File: config.mk
export PLATFORM = asap7
export DESIGN_NAME = data_bus_arbiter
export DESIGN_NICKNAME = d
export VERILOG_FILES = /design/src/rtl/data_bus_arbiter_pkg.sv /design/src/rtl/data_bus_arbiter_rr_arbiter2.sv /design/src/rtl/data_bus_arbiter.sv
export SDC_FILE = /design/constraint.sdc
export NUM_CORES = 1
export LEC_CHECK = 0
export ABC_AREA = 1
export BUFFER_PORTS_ARGS = -buffer_cell BUFx4_ASAP7_75t_R
export CAP_MARGIN = 5
export CORE_UTILIZATION = 37
export CORNER = BC
export DETAILED_ROUTE_END_ITERATION = 8
export PLACE_DENSITY = 0.88
export SYNTH_ARGS = -nofsm -noshare
export SYNTH_HDL_FRONTEND = slang
export SYNTH_SLANG_ARGS = --single-unit
File: constraint.sdc
# times in ps, capacitances in fF
create_clock -name clk -period 650 [get_ports clk]
set_input_delay 97.5 -clock clk [delete_from_list [all_inputs] [get_ports clk]]
set_output_delay 97.5 -clock clk [all_outputs]
set_load 2 [all_outputs]
File: src/rtl/data_bus_arbiter_pkg.sv
// Shared definitions for the two-master data bus arbiter: master identifiers,
// the lock-owner encoding and small helpers used by the top and the picker.
package data_bus_arbiter_pkg;

    localparam logic MASTER_CPU = 1'b0;
    localparam logic MASTER_DMA = 1'b1;

    // Lock owner record: valid=0 means no master holds the bus.
    typedef struct packed {
        logic valid;
        logic owner;
    } lock_t;

    localparam lock_t LOCK_NONE = 2'b00;

    // Build a held-lock record for the given master.
    function automatic lock_t make_lock(input logic owner);
        lock_t l;
        l.valid = 1'b1;
        l.owner = owner;
        return l;
    endfunction

    // One-hot grant vector for a single selected master.
    function automatic logic [1:0] onehot2(input logic sel);
        logic [1:0] g;
        if (sel == MASTER_DMA) begin
            g = 2'b10;
        end else begin
            g = 2'b01;
        end
        return g;
    endfunction

endpackage

File: src/rtl/data_bus_arbiter_rr_arbiter2.sv
// Two-way picker: lone requester wins; on a tie an unexpired lock holder
// wins, otherwise the master that did not win last (or m0 in fixed mode).
module rr_arbiter2
    import data_bus_arbiter_pkg::*;
#(
    parameter int FIXED_PRIO = 0
) (
    input  logic [1:0] i_req,
    input  logic       i_last_winner,
    input  lock_t      i_lock,
    input  logic       i_burst_expired,
    output logic [1:0] o_grant
);

    // Combinational winner selection, at most one bit set.
    always_comb begin
        o_grant = 2'b00;
        case (i_req)
            2'b01: o_grant = 2'b01;
            2'b10: o_grant = 2'b10;
            2'b11: begin
                if (i_lock.valid && !i_burst_expired) begin
                    o_grant = onehot2(i_lock.owner);
                end else if (FIXED_PRIO != 0) begin
                    o_grant = onehot2(MASTER_CPU);
                end else begin
                    o_grant = onehot2(~i_last_winner);
                end
            end
            default: o_grant = 2'b00;
        endcase
    end

endmodule

File: src/rtl/data_bus_arbiter.sv
// Shares one slave data port between the CPU (m0) and the DMA engine (m1).
// Same-cycle grant, read data routed back to the issuer one cycle later,
// bounded lock bursts with a one-idle-cycle grace period for the lock owner.
module data_bus_arbiter
    import data_bus_arbiter_pkg::*;
#(
    parameter int ADDR_W     = 32,
    parameter int DATA_W     = 32,
    parameter int MAX_BURST  = 8,
    parameter int FIXED_PRIO = 0
) (
    input  logic                clk,
    input  logic                rst,
    input  logic                m0_req,
    input  logic                m0_lock,
    input  logic [ADDR_W-1:0]   m0_addr,
    input  logic [DATA_W-1:0]   m0_wdata,
    input  logic [DATA_W/8-1:0] m0_wstrb,
    output logic                m0_gnt,
    output logic                m0_rvalid,
    output logic [DATA_W-1:0]   m0_rdata,
    input  logic                m1_req,
    input  logic                m1_lock,
    input  logic [ADDR_W-1:0]   m1_addr,
    input  logic [DATA_W-1:0]   m1_wdata,
    input  logic [DATA_W/8-1:0] m1_wstrb,
    output logic                m1_gnt,
    output logic                m1_rvalid,
    output logic [DATA_W-1:0]   m1_rdata,
    output logic [ADDR_W-1:0]   s_addr,
    output logic [DATA_W-1:0]   s_wdata,
    output logic [DATA_W/8-1:0] s_wstrb,
    input  logic [DATA_W-1:0]   s_rdata
);

    localparam int                STRB_W    = DATA_W / 8;
    localparam int                CNT_W     = $clog2(MAX_BURST + 1);
    localparam logic [CNT_W-1:0]  BURST_MAX = CNT_W'(MAX_BURST);
    localparam logic [CNT_W-1:0]  CNT_ONE   = CNT_W'(1);

    logic             r_last_winner;
    lock_t            r_lock;
    logic [CNT_W-1:0] r_burst_cnt;
    logic             r_idle;
    logic             r_rd_pend;
    logic             r_rd_tag;

    logic [1:0]        w_grant_raw;
    logic [1:0]        w_grant;
    logic              w_any_gnt;
    logic              w_winner;
    logic              w_win_lock;
    logic [STRB_W-1:0] w_win_strb;
    logic              w_burst_expired;

    assign w_burst_expired = (r_burst_cnt >= BURST_MAX);

    rr_arbiter2 #(
        .FIXED_PRIO (FIXED_PRIO)
    ) u_pick (
        .i_req           ({m1_req, m0_req}),
        .i_last_winner   (r_last_winner),
        .i_lock          (r_lock),
        .i_burst_expired (w_burst_expired),
        .o_grant         (w_grant_raw)
    );

    // Suppress grants during reset and derive the winner's attributes.
    always_comb begin
        if (rst) begin
            w_grant = 2'b00;
        end else begin
            w_grant = w_grant_raw;
        end
        w_any_gnt  = |w_grant;
        w_winner   = w_grant[1];
        w_win_lock = w_grant[1] ? m1_lock  : m0_lock;
        w_win_strb = w_grant[1] ? m1_wstrb : m0_wstrb;
    end

    assign m0_gnt = w_grant[0];
    assign m1_gnt = w_grant[1];

    // Slave-side mux: winner drives the port; idle bus shows m0 with no strobes.
    always_comb begin
        if (w_grant[1]) begin
            s_addr  = m1_addr;
            s_wdata = m1_wdata;
            s_wstrb = m1_wstrb;
        end else if (w_grant[0]) begin
            s_addr  = m0_addr;
            s_wdata = m0_wdata;
            s_wstrb = m0_wstrb;
        end else begin
            s_addr  = m0_addr;
            s_wdata = m0_wdata;
            s_wstrb = {STRB_W{1'b0}};
        end
    end

    // Pointer, lock owner, burst counter and idle grace tracking.
    always_ff @(posedge clk) begin
        if (rst) begin
            r_last_winner <= MASTER_CPU;
            r_lock        <= LOCK_NONE;
            r_burst_cnt   <= {CNT_W{1'b0}};
            r_idle        <= 1'b0;
        end else if (w_any_gnt) begin
            r_last_winner <= w_winner;
            r_idle        <= 1'b0;
            if (w_win_lock) begin
                r_lock <= make_lock(w_winner);
                if (r_lock.valid && (r_lock.owner == w_winner)) begin
                    r_burst_cnt <= w_burst_expired ? r_burst_cnt : r_burst_cnt + CNT_ONE;
                end else begin
                    r_burst_cnt <= CNT_ONE;
                end
            end else begin
                r_lock      <= LOCK_NONE;
                r_burst_cnt <= {CNT_W{1'b0}};
            end
        end else if (r_lock.valid) begin
            // Lock survives one idle cycle; a second one releases it.
            if (r_idle) begin
                r_lock      <= LOCK_NONE;
                r_burst_cnt <= {CNT_W{1'b0}};
                r_idle      <= 1'b0;
            end else begin
                r_idle <= 1'b1;
            end
        end else begin
            r_idle <= 1'b0;
        end
    end

    // Read-return tag: remember which master issued the granted read.
    always_ff @(posedge clk) begin
        if (rst) begin
            r_rd_pend <= 1'b0;
            r_rd_tag  <= MASTER_CPU;
        end else if (w_any_gnt && (w_win_strb == {STRB_W{1'b0}})) begin
            r_rd_pend <= 1'b1;
            r_rd_tag  <= w_winner;
        end else begin
            r_rd_pend <= 1'b0;
            r_rd_tag  <= r_rd_tag;
        end
    end

    // Route the returning read strobe to the tagged master only.
    always_comb begin
        m0_rvalid = 1'b0;
        m1_rvalid = 1'b0;
        if (!rst && r_rd_pend) begin
            if (r_rd_tag == MASTER_DMA) begin
                m1_rvalid = 1'b1;
            end else begin
                m0_rvalid = 1'b1;
            end
        end else begin
            m0_rvalid = 1'b0;
            m1_rvalid = 1'b0;
        end
    end

    assign m0_rdata = s_rdata;
    assign m1_rdata = s_rdata;

endmodule

# Word level (Yosys, flattened, before mapping)
# Cells that the tools add are included.
# classes
bitwise_logic	1
eq_ne	5
n_reduce_logical	13
n_addsub	1
n_mux	27
magnitude_cmp	1
# ops
cell	n
two-way mux 32 bit	2
two-way mux 4 bit	9
two-way mux 2 bit	8
two-way mux 1 bit	7
one-hot mux 2 bit (3 select lines)	1
adder 4 x 1 -> 4 bit, second input constant	1
equality test 2 bit, second input constant	2
>= comparator 4 bit, second input constant	1
logical AND 1 bit	4
logical NOT 4 bit	1
!= test 4 bit, second input constant	1
nonzero test 2 bit	2
OR reduction 4 bit	1
AND reduction 3 bit	1
equality test 2 x 1 -> 1 bit, second input constant	1
logical NOT 1 bit	2
AND reduction 2 bit	1
OR reduction 2 bit	1
equality test 1 bit	1
inverter 1 bit	1
# totals
in_bits	174
reg_bits	10
word_cells	55
output_inout_bits	136

# Depth between registers and ports, before layout
# Gate-level depths: netlist of run 1.
# logic_depth
ltp_word	11
mapped_depth	12
ltp_nobuf	10

# Hierarchy
# A second synthesis of run 1 with hierarchy kept.
# hier_totals
hier_cells	323
hier_area_um2	30.064
# modules_own_cells
mod	area_each_um2	instances	cells_per_inst
data_bus_arbiter	28.868	1	308
rr_arbiter2	1.196	1	15

# Least setup slack after synthesis of run 1
# Ideal clock, no wire load.
# synth_timing
path_type	in2out
startpoint	in rst
endpoint	out s_addr[0]
setup_slack_ps	328.6
n_path_buf	2
stages	7
t_arrival_ps	223.9
t_required_ps	552.5
path_cell_list	INVx1 NAND2x1 INVx1 OAI21x1 BUFx2 BUFx2 AO21x1
# synth_between
elab_chain_cells	2
# synth_rtl
element	line_no	text
start, declared	data_bus_arbiter.sv:13	input logic rst,
two-way mux 2 bit	data_bus_arbiter.sv:70	if (rst) begin
two-way mux 32 bit	data_bus_arbiter.sv:86	if (w_grant[1]) begin
end, declared	data_bus_arbiter.sv:30	output logic [ADDR_W-1:0] s_addr,
# No other way between the ends.

# Worst setup path in the final report of run 1
# layout_timing
startpoint	in rst
endpoint	out s_wdata[2]
# layout_between
elab_chain_cells	2
# layout_rtl
element	line_no	text
two-way mux 2 bit	data_bus_arbiter.sv:70	
two-way mux 32 bit	data_bus_arbiter.sv:86	
end, declared	data_bus_arbiter.sv:31	output logic [DATA_W-1:0] s_wdata,
# No other way between the ends.

==> results of run 1 <==
==> sequential cells by signal, indices dropped and copies added, names as in the netlist <==
| register | flops |
|---|---|
| r_idle | 1 |
| r_burst_cnt | 4 |
| r_rd_pend | 1 |
| r_lock | 2 |
| r_rd_tag | 1 |
| r_last_winner | 1 |
==> cell usage after synthesis <==
master,number
BUFx6f,3
NAND2x1,12
INVx1,17
XOR2x2,1
OAI21x1,11
NAND3x1,3
AOI21x1,12
NOR3x1,1
AND2x2,72
DFFHQNx1,10
NAND3x2,1
INVx2,2
OA21x2,4
AND3x1,4
AO21x1,70
NAND2x2,2
XNOR2x2,1
NOR2x2,2
INVx5,1
BUFx2,79
OA211x2,1
INVx3,1
NOR2x1,11
BUFx3,1
==> layer usage <==
layer	track usage, %	routed length, um
M2	20.3	338
M3	20.1	451
M4	5.45	156
M5	6.15	125
M6	1.95	19
M7	0	0
==> worst max path at each step <==
stage	from	to	slack (ps)	depth (start not counted)
2_1_floorplan	rst	s_addr[0]	329	7
6_report	rst	s_wdata[2]	187	8
5_1_grt	rst	s_wdata[2]	177	8
3_3_place_gp	rst	s_wdata[29]	193	8
4_1_cts	rst	s_wdata[2]	189	8
3_5_place_dp	rst	s_wdata[2]	189	8
==> power groups by stage <==
stage          sequential [uW]  clock [uW]  combinational, uW
3_3_place_gp              27.1           0                110
4_1_cts                   26.3        18.7                111
6_report                  26.3        18.6                110
5_1_grt                   26.4        19.4                114
2_1_floorplan             26.3           0               64.7
3_5_place_dp              27.1           0                110
==> through the flow <==
stage,area [um^2],cells
floorplan,30.1,322
global placement,47.7,521
detailed placement,47.7,521
CTS,48.0,525
global route,48.0,525
finish,48.0,525
==> critical path: stages <==
cell     delay (ps)
BUFx4            18
INVx1            31
NAND2x1          22
INVx1            19
OAI21x1          65
BUFx3            51
AO21x1           25
BUFx4            20
==> cell type report <==
cell class	instances	area, um^2	share of cell area [%]
tap	66	1.92	4.01
timing repair buffer	216	22.0	45.8
multi-input combinational	208	19.8	41.3
inverter	21	1.04	2.15
sequential	10	2.92	6.07
clock buffer	4	0.335	0.698
==> logic make-up after synthesis <==
group | after synthesis | share of synthesized area, %
AO/OA/AOI/OAI | 98 | 31.0
XOR/XNOR | 2 | 1.07
buffers and inverters | 104 | 24.3
flip-flops | 10 | 9.70
AND/OR/NAND/NOR | 108 | 33.9
==> out/qor.yml, run 1 <==
status:
  run_status: "finished, final reports clean"
pwr:
  p_seq_share_pct: 17.0
  p_int_uw: 104
  p_leak_uw: 0.0327
  switching_share_pct: 32.6
  power.total_uw: 155
  power_density_nw_per_um2: 3220
  power_switching_uw: 50.4
  ir_drop_v: 0.000801
  p_clk_share_pct: 12.0
  pwr-share-comb_pct: 71.0
clocking:
  path_clk_slew_ps: 16
  cts.sinks: 10
  cts_made_buffers: 3
  cts.hold.buffers_added: 0
  clock_path_buffers: 2
  clock_latency_ps: 30
  cts_tree: "done"
  h-tree-depth: 1
  postCtsSetupBuffers: 0
  ctsResizeCount: 0
  ctsRootBufferMaster: "BUFx2"
synthesis:
  synth_cell_types: 24
  yosysTopAreaCellShare_pct: 21.0
  yosysTopAreaCell: "AND2x2"
  syn-instance-count: 322
  synth_seq_cells: 10
  syn_area_um2: 30.1
  ys_seq_area_share_pct: 9.70
  synth.area.top_cells: "AND2x2 21%, AO21x1 20%, BUFx2 19%"
  syn_area_per_cell_um2: 0.0934
  yosysWarnings: 1
  syn_nets: 496
cells_and_area:
  fin_util_pct: 60.1
  layout-drive-gt1-share_pct: 67.1
  final_nets: 634
  fillCellCount: 438
  final_common_cell: "BUFx4"
  syn2layout_area_growth_pct: 59.8
  diodes: 0
  layout_common_cells: "213 x BUFx4, 72 x AND2x2, 70 x AO21x1"
run:
  maxCapViolCount: 0
sta:
  max_freq_mhz: 2160
  fin_ws_ps: 187
  finalCritPeriodShare_pct: 71.2
  holdWs_ps: 48.8
  max_slew.worst_pin.slew_ps: 195
  hold_viol_final: 0
  rsz0062_at_grt: "false"
  setup_viol: 0
  slew_viol_final: 0
  post-route-min-period_ps: 463
  skew_ps: 1.73
  tns_ps: 0
  maxSlewHeadroom_pct: 39.0
critical_path:
  reg2reg_slack_ps: 317
  start_kind: "input pin"
  r2r-end: "r_burst_cnt[2]"
  cp.required_ps: 553
  cp_max_fo: 37
  end_kind: "output port"
  critical_path_class: "in -> out"
  worstReg2RegStart: "r_burst_cnt[3]"
  cp.arrival_ps: 365
  reg2reg_depth: 11
floorplanning:
  die_h_um: 11.0
  die-area_um2: 121
  ios: 310
  rows: 33
  coreArea_um2: 79.9
  initial_utilization_pct: 37.6
  die_w_um: 11.0
global_routing:
  grt_pass1_vias: 3274
  grtUsageTotal_pct: 10.8
  grt_pass1_wl_mm: 1.68
  grt-ovfl-total: 0
  grt_max_degree: 41
hold_path:
  holdPathStages: 3
  min_from: "r_rd_tag"
  hold_end: "r_rd_tag"
  hp-class: "reg -> reg"
drt:
  vias_per_cell: 6.13
  drc: 0
  ant_nets: 0
  drt_iter0_markers: 40
  vias: 3220
  avgRoutedWirePerCell_um: 2.08
  dr.pass1.iters: 3
  wirelength_mm: 1.09
place:
  routabilityCongestion: 0.563
  hpwl_um: 970
  numPortBuffers: 213
  place_ws_ps: 189
(Power assumes the default switching activity.)
==> run 2: changes to the inputs <==
CORE_UTILIZATION = 35   (was 37)
PLACE_DENSITY = 0.84   (was 0.88)
clock period = 460 ps   (was 650 ps; I/O delays follow)
==> run 2 against run 1 <==
Sequential share of layout area barely moved. Worst setup slack got worse by 93 ps. Via count fell by 0.28%.
==> out/qor.yml, run 2 (synthesis gave the netlist of run 1 again) <==
place:
  routabilityCongestion: 0.558  # -0.91%
  place_ws_ps: 89.0  # -100 ps
  place_area_um2: 47.8  # +0.24%
  hpwl_um: 973  # +0.31%
  numPortBuffers: 213  # unchanged
floorplanning:
  coreArea_um2: 84.8  # +6.1%
  rows: 34  # +3.0%
  initial_utilization_pct: 35.5  # -2.2 points
  ios: 310  # unchanged
  die-area_um2: 127  # +4.7%
  die_w_um: 11.3  # +2.3%
  die_h_um: 11.3  # +2.3%
pwr:
  power_density_nw_per_um2: 4550  # +41%
  power_switching_uw: 71.6  # +42%
  p_int_uw: 147  # +41%
  p_leak_uw: 0.0328  # +0.22%
  power.total_uw: 219  # +42%
  ir_drop_v: 0.00121  # +52%
  p_clk_share_pct: 11.9  # about the same
  pwr-share-comb_pct: 71.1  # about the same
  switching_share_pct: 32.7  # +0.11 points
  p_seq_share_pct: 16.9  # about the same
drt:
  dr.pass1.iters: 2  # -1
  avgRoutedWirePerCell_um: 2.11  # +1.3%
  ant_nets: 0  # unchanged
  m2Wirelength_um: 350  # +3.6%
  route.m4.wl_um: 206  # +32%
  wl_m3_um: 412  # -8.6%
  wirelength_mm: 1.11  # +1.6%
  vias_per_cell: 6.09  # -0.66%
  vias: 3211  # -0.28%
  drc: 0  # unchanged
  drt_iter0_markers: 60  # +50%
critical_path:
  reg2reg_slack_ps: 175  # -142 ps
  end_kind: "output port"
  critical_path_class: "in -> out"
  critPathMaxStageDelay_ps: 41  # -24 ps
  startpoint: "rst"
  r2r-end: "r_burst_cnt[2]"
  path_cells: "BUFx4, INVx1, NAND2x1, INVx1, OAI21x1, BUFx3, AO21x1, BUFx4"
  slowest_stage: "BUFx3"
  start_kind: "input pin"
  cp.required_ps: 391  # -161 ps
  cp.arrival_ps: 296  # -69 ps
  reg2reg_depth: 11  # unchanged
  cp_max_fo: 69  # +86%
  worstReg2RegStart: "r_burst_cnt[3]"
  crit_path_end: "s_addr[29]"
sta:
  finalCritPeriodShare_pct: 79.4
  slew_viol_final: 0  # unchanged
  holdWs_ps: 46.7  # -2.05 ps
  tns_ps: 0  # unchanged
  rsz0062_at_grt: "false"
  fin_ws_ps: 94.8  # -92.6 ps
  skew_ps: 1.69  # -0.0375 ps
  setup_viol: 0  # unchanged
  maxSlewHeadroom_pct: 52.1  # +13 points
  max_slew.worst_pin.slew_ps: 153  # -41.9 ps
  max_freq_mhz: 2740
  post-route-min-period_ps: 365
  hold_viol_final: 0  # unchanged
clocking:
  cts_tree: "done"
  ctsResizeCount: 0  # unchanged
  cts.hold.buffers_added: 0  # unchanged
  clock_latency_ps: 30  # about the same
  h-tree-depth: 1  # unchanged
  cts_made_buffers: 3  # unchanged
  path_clk_slew_ps: 15  # about the same
  clock_path_buffers: 2  # unchanged
  postCtsSetupBuffers: 0  # unchanged
  ctsRootBufferMaster: "BUFx2"
  cts.sinks: 10  # unchanged
cells_and_area:
  layout-drive-gt1-share_pct: 67.1  # unchanged
  largest_register_ffs: 4  # unchanged
  final_common_cell: "BUFx4"
  seqCellArea_um2: 2.92  # unchanged
  fillCellCount: 482  # +10%
  layout_common_cells: "213 x BUFx4, 72 x AND2x2, 70 x AO21x1"
  fin_area_um2: 48.2  # +0.24%
  diodes: 0  # unchanged
  reg_top3: "r_burst_cnt: 4 flops, r_lock: 2 flops"
  multi_input_area_um2: 19.8  # unchanged
  syn2layout_area_growth_pct: 60.2
  final_nets: 634  # unchanged
  top_register: "r_burst_cnt"
status:
  run_status: "finished, final reports clean"
hold_path:
  min_from: "r_rd_tag"
  hp-class: "reg -> reg"
  holdPathStages: 3  # unchanged
global_routing:
  grt_pass1_wl_mm: 1.62  # -3.5%
  grt_max_degree: 70  # +71%
  grtUsageTotal_pct: 10.1  # -0.64 points
  grt_pass1_vias: 3267  # -0.21%
  grt-ovfl-total: 0  # unchanged
run:
  maxCapViolCount: 0  # unchanged
## run 2: changes by cell type in the layout (fill, tap and decap cells not counted)
cell	change
BUFx3	-1
BUFx6f	+1
## run 2: worst max-delay path: cells and delay by family
kind	cells	cell delay, ps
compound gates	2	43
simple gates	1	22
buf+inv	5	130
## run 2: routing by layer
metal | share of wire, % | global-route usage (%) | up-vias
M1 | - | - | 1242
M6 | 1.4 | 1.39 | 0
M4 | 19 | 6.36 | 177
M3 | 37 | 17.3 | 285
M7 | 0 | 0 | -
M5 | 11 | 5.06 | 46
M2 | 32 | 20.9 | 1461
## run 2: how the worst min path moves through the flow
stage	slack, ps	end
detailed placement	47	r_rd_tag
finish	47	r_rd_tag
floorplan	45	r_rd_tag
global route	49	r_rd_tag
global placement	48	r_rd_tag
CTS	47	r_rd_tag
## run 2: power by group through the flow
stage               combinational [uW]  clock (uW)  sequential [uW]
global route                       162        27.4             37.2
finish                             156        26.2             37.1
global placement                   156           0             38.2
floorplan                         91.4           0             37.1
detailed placement                 157           0             38.2
CTS                                157        26.2             37.1
## run 2: cell type report
class | count | area share, %
Timing Repair Buffer | 216 | 45.8
Multi-Input combinational cell | 208 | 41.2
Sequential cell | 10 | 6.06
Tap cell | 68 | 4.12
Inverter | 21 | 2.15
Clock buffer | 4 | 0.696
## run 2: through the flow
step	std cells	utilization, %
finish	527	56.8
global route	527	56.8
CTS	527	56.8
detailed placement	523	56.4
global placement	523	56.4
floorplan	322	-
==> run 3: changes to the inputs <==
ABC_AREA = 0   (was 1)
CORE_UTILIZATION = 29   (was 35)
PLACE_DENSITY = 0.79   (was 0.84)
clock period = 310 ps   (was 460 ps; I/O delays follow)
==> run 3 against run 2 <==
Clock power grew 52%. Sequential power is 42% higher. Sequential cell count did not move. Worst hold slack worse by 17 ps. First-iteration DRC count shrank 10%. Die area is 5.9% higher. Cell count fell by 4.7%. Global-route usage is 1.5 points lower. Worst setup slack got worse by 87 ps. Total power rose by 43%. Core utilization shrank 6.2 points. Register-to-register slack got worse by 83 ps.
==> out/qor.yml, run 3 <==
status:
  run_status: "finished, final reports clean"
sta:
  fin_ws_ps: 8.29  # -86.5 ps
  skew_ps: 2.00  # +0.307 ps
  hold_viol_final: 0  # unchanged
  max_freq_mhz: 3310
  tns_ps: 0  # unchanged
  post-route-min-period_ps: 302
  holdWs_ps: 29.9  # -16.8 ps
  max_slew.worst_pin.slew_ps: 84.7  # -68.7 ps
  setup_viol: 0  # unchanged
  maxSlewHeadroom_pct: 73.5  # +21 points
  finalCritPeriodShare_pct: 97.3
  slew_viol_final: 0  # unchanged
  rsz0062_at_grt: "false"
floorplanning:
  ios: 310  # unchanged
  die_w_um: 11.6  # +2.9%
  die-area_um2: 134  # +5.9%
  die_h_um: 11.6  # +2.9%
  initial_utilization_pct: 29.6  # -5.9 points
  coreArea_um2: 90.3  # +6.6%
  rows: 35  # +2.9%
clocking:
  cts_tree: "done"
  cts.hold.buffers_added: 0  # unchanged
  ctsRootBufferMaster: "BUFx2"
  cts.sinks: 10  # unchanged
  path_clk_slew_ps: 16  # about the same
  h-tree-depth: 1  # unchanged
  clock_path_buffers: 2  # unchanged
  cts_made_buffers: 3  # unchanged
  clock_latency_ps: 31  # about the same
global_routing:
  grt_max_degree: 66  # -5.7%
  grt_pass1_wl_mm: 1.54  # -5.2%
  grt_pass1_vias: 3100  # -5.1%
  grtUsageTotal_pct: 8.69  # -1.5 points
  grt-ovfl-total: 0  # unchanged
cells_and_area:
  fin_util_pct: 50.6  # -6.2 points
  layout_common_cells: "213 x BUFx4, 67 x AND2x2, 67 x AO21x1"
  stdcell_count: 502  # -4.7%
  final_common_cell: "BUFx4"
  largest_register_ffs: 4  # unchanged
  layout-drive-gt1-share_pct: 71.8  # +4.7 points
  final_nets: 607  # -4.3%
  reg_top3: "r_burst_cnt: 4 flops, r_lock: 2 flops"
  diodes: 0  # unchanged
  top_register: "r_burst_cnt"
  syn2layout_area_growth_pct: 71.1
  fillCellCount: 496  # +2.9%
drt:
  wl_m3_um: 393  # -4.6%
  drc: 0  # unchanged
  m2Wirelength_um: 313  # -11%
  vias_per_cell: 6.15  # +0.89%
  drt_iter0_markers: 54  # -10%
  avgRoutedWirePerCell_um: 2.00  # -4.9%
  ant_nets: 0  # unchanged
  route.m4.wl_um: 145  # -30%
  dr.pass1.iters: 2  # unchanged
  vias: 3086  # -3.9%
  wirelength_mm: 1.01  # -9.5%
hold_path:
  hp-class: "in -> reg"
  holdPathStages: 2  # -1
critical_path:
  cp_max_fo: 28  # -59%
  cp.arrival_ps: 255  # -41 ps
  reg2reg_depth: 7  # -4
  critical_path_class: "reg -> out"
  start_kind: "flop"
  cp.required_ps: 264  # -128 ps
  end_kind: "output port"
synthesis:
  ys_seq_area_share_pct: 10.9  # +1.2 points
  ys_dominant_reg_cell: "DFFHQNx1"
  syn-instance-count: 287  # -11%
  synth-async-reset-ratio_pct: 0  # unchanged
  yosysTopAreaCellShare_pct: 22.0  # +1.0 points
  syn_area_um2: 26.7  # -11%
  yosysTopAreaCell: "AND2x2"
  syn_nets: 461  # -7.1%
  yosysMostFrequentCell: "BUFx2"
  syn_area_per_cell_um2: 0.0930  # -0.37%
  synth_commonest_cells: "72 x BUFx2, 67 x AND2x2, 67 x AO21x1, 11 x INVx1, 10 x DFFHQNx1"
  synth_seq_cells: 10  # unchanged
  synth.area.top_cells: "AND2x2 22%, AO21x1 22%, BUFx2 20%"
  yosysWarnings: 1  # unchanged
  synth_cell_types: 28  # +17%
place:
  dpl.cell_count: 494  # -5.5%
  hpwl_um: 868  # -11%
  place_ws_ps: 29.2  # -59.8 ps
  numPortBuffers: 213  # unchanged
  routabilityCongestion: 0.565  # +1.4%
pwr:
  power_density_nw_per_um2: 6870  # +51%
  p_leak_uw: 0.0317  # -3.3%
  ir_drop_v: 0.00160  # +32%
run:
  maxCapViolCount: 0  # unchanged
-- run 3: critical path, cell delays in order, from the launching register on --
cell and delay (ps):
DFFHQNx2 50, INVx2 11, OA211x2 30, OR3x2 29, INVx3 21, BUFx6f 24
AND2x2 20, AO21x1 11, BUFx4 19
-- run 3: repair_timing --
action,CTS,global route
resized for setup,2,3
setup endpoints to repair,45,59
pin swaps,0,1
setup buffers,0,4
-- run 3: where the power goes --
part	total (uW)	switching, uW	internal (uW)
sequential	52.7	1.63	51.1
clock	39.8	19.1	20.7
combinational	221	75.0	146
total	314	95.7	218
-- run 3: per-stage QoR --
step | total power, uW | instance area [um^2]
final | 314 | 45.7
after detailed placement | 275 | 44.9
after global routing | 323 | 45.7
after floorplan | 176 | 26.7
after CTS | 314 | 45.3
after global placement | 274 | 44.9
-- run 3: worst paths after layout --
path	start	to	slack [ps]
worst max-delay path	r_burst_cnt[3]	s_wdata[3]	8
worst min-delay path	rst	r_rd_tag	30
worst max register to register	r_burst_cnt[3]	r_burst_cnt[2]	92
worst min register to register	r_rd_tag	r_rd_tag	47
-- run 3: logic make-up (layout without fill, tap and decap cells) --
kind of cell	after synthesis	after routing	synth area share, %
buf+inv	93	238	24.7
simple gates	94	94	31.2
flops	10	10	10.9
compound gates	90	90	33.1
-- run 3: routing by layer --
layer / track usage, % / vias to the layer above / share of wire, %
M7: 0 / - / 0
M4: 4.23 / 169 / 14
M2: 17.5 / 1417 / 31
M6: 1.73 / 0 / 1.9
M5: 5.20 / 44 / 13
M1: - / 1185 / -
M3: 15.2 / 271 / 39
-- run 3: cell type report --
| cell class | count | area (um^2) | share of cell area, % |
|---|---|---|---|
| clock buffer | 4 | 0.335 | 0.734 |
| inverter | 14 | 0.685 | 1.50 |
| multi-input combinational | 184 | 17.2 | 37.6 |
| sequential | 10 | 2.95 | 6.45 |
| tap | 70 | 2.04 | 4.47 |
| timing repair buffer | 220 | 22.5 | 49.2 |
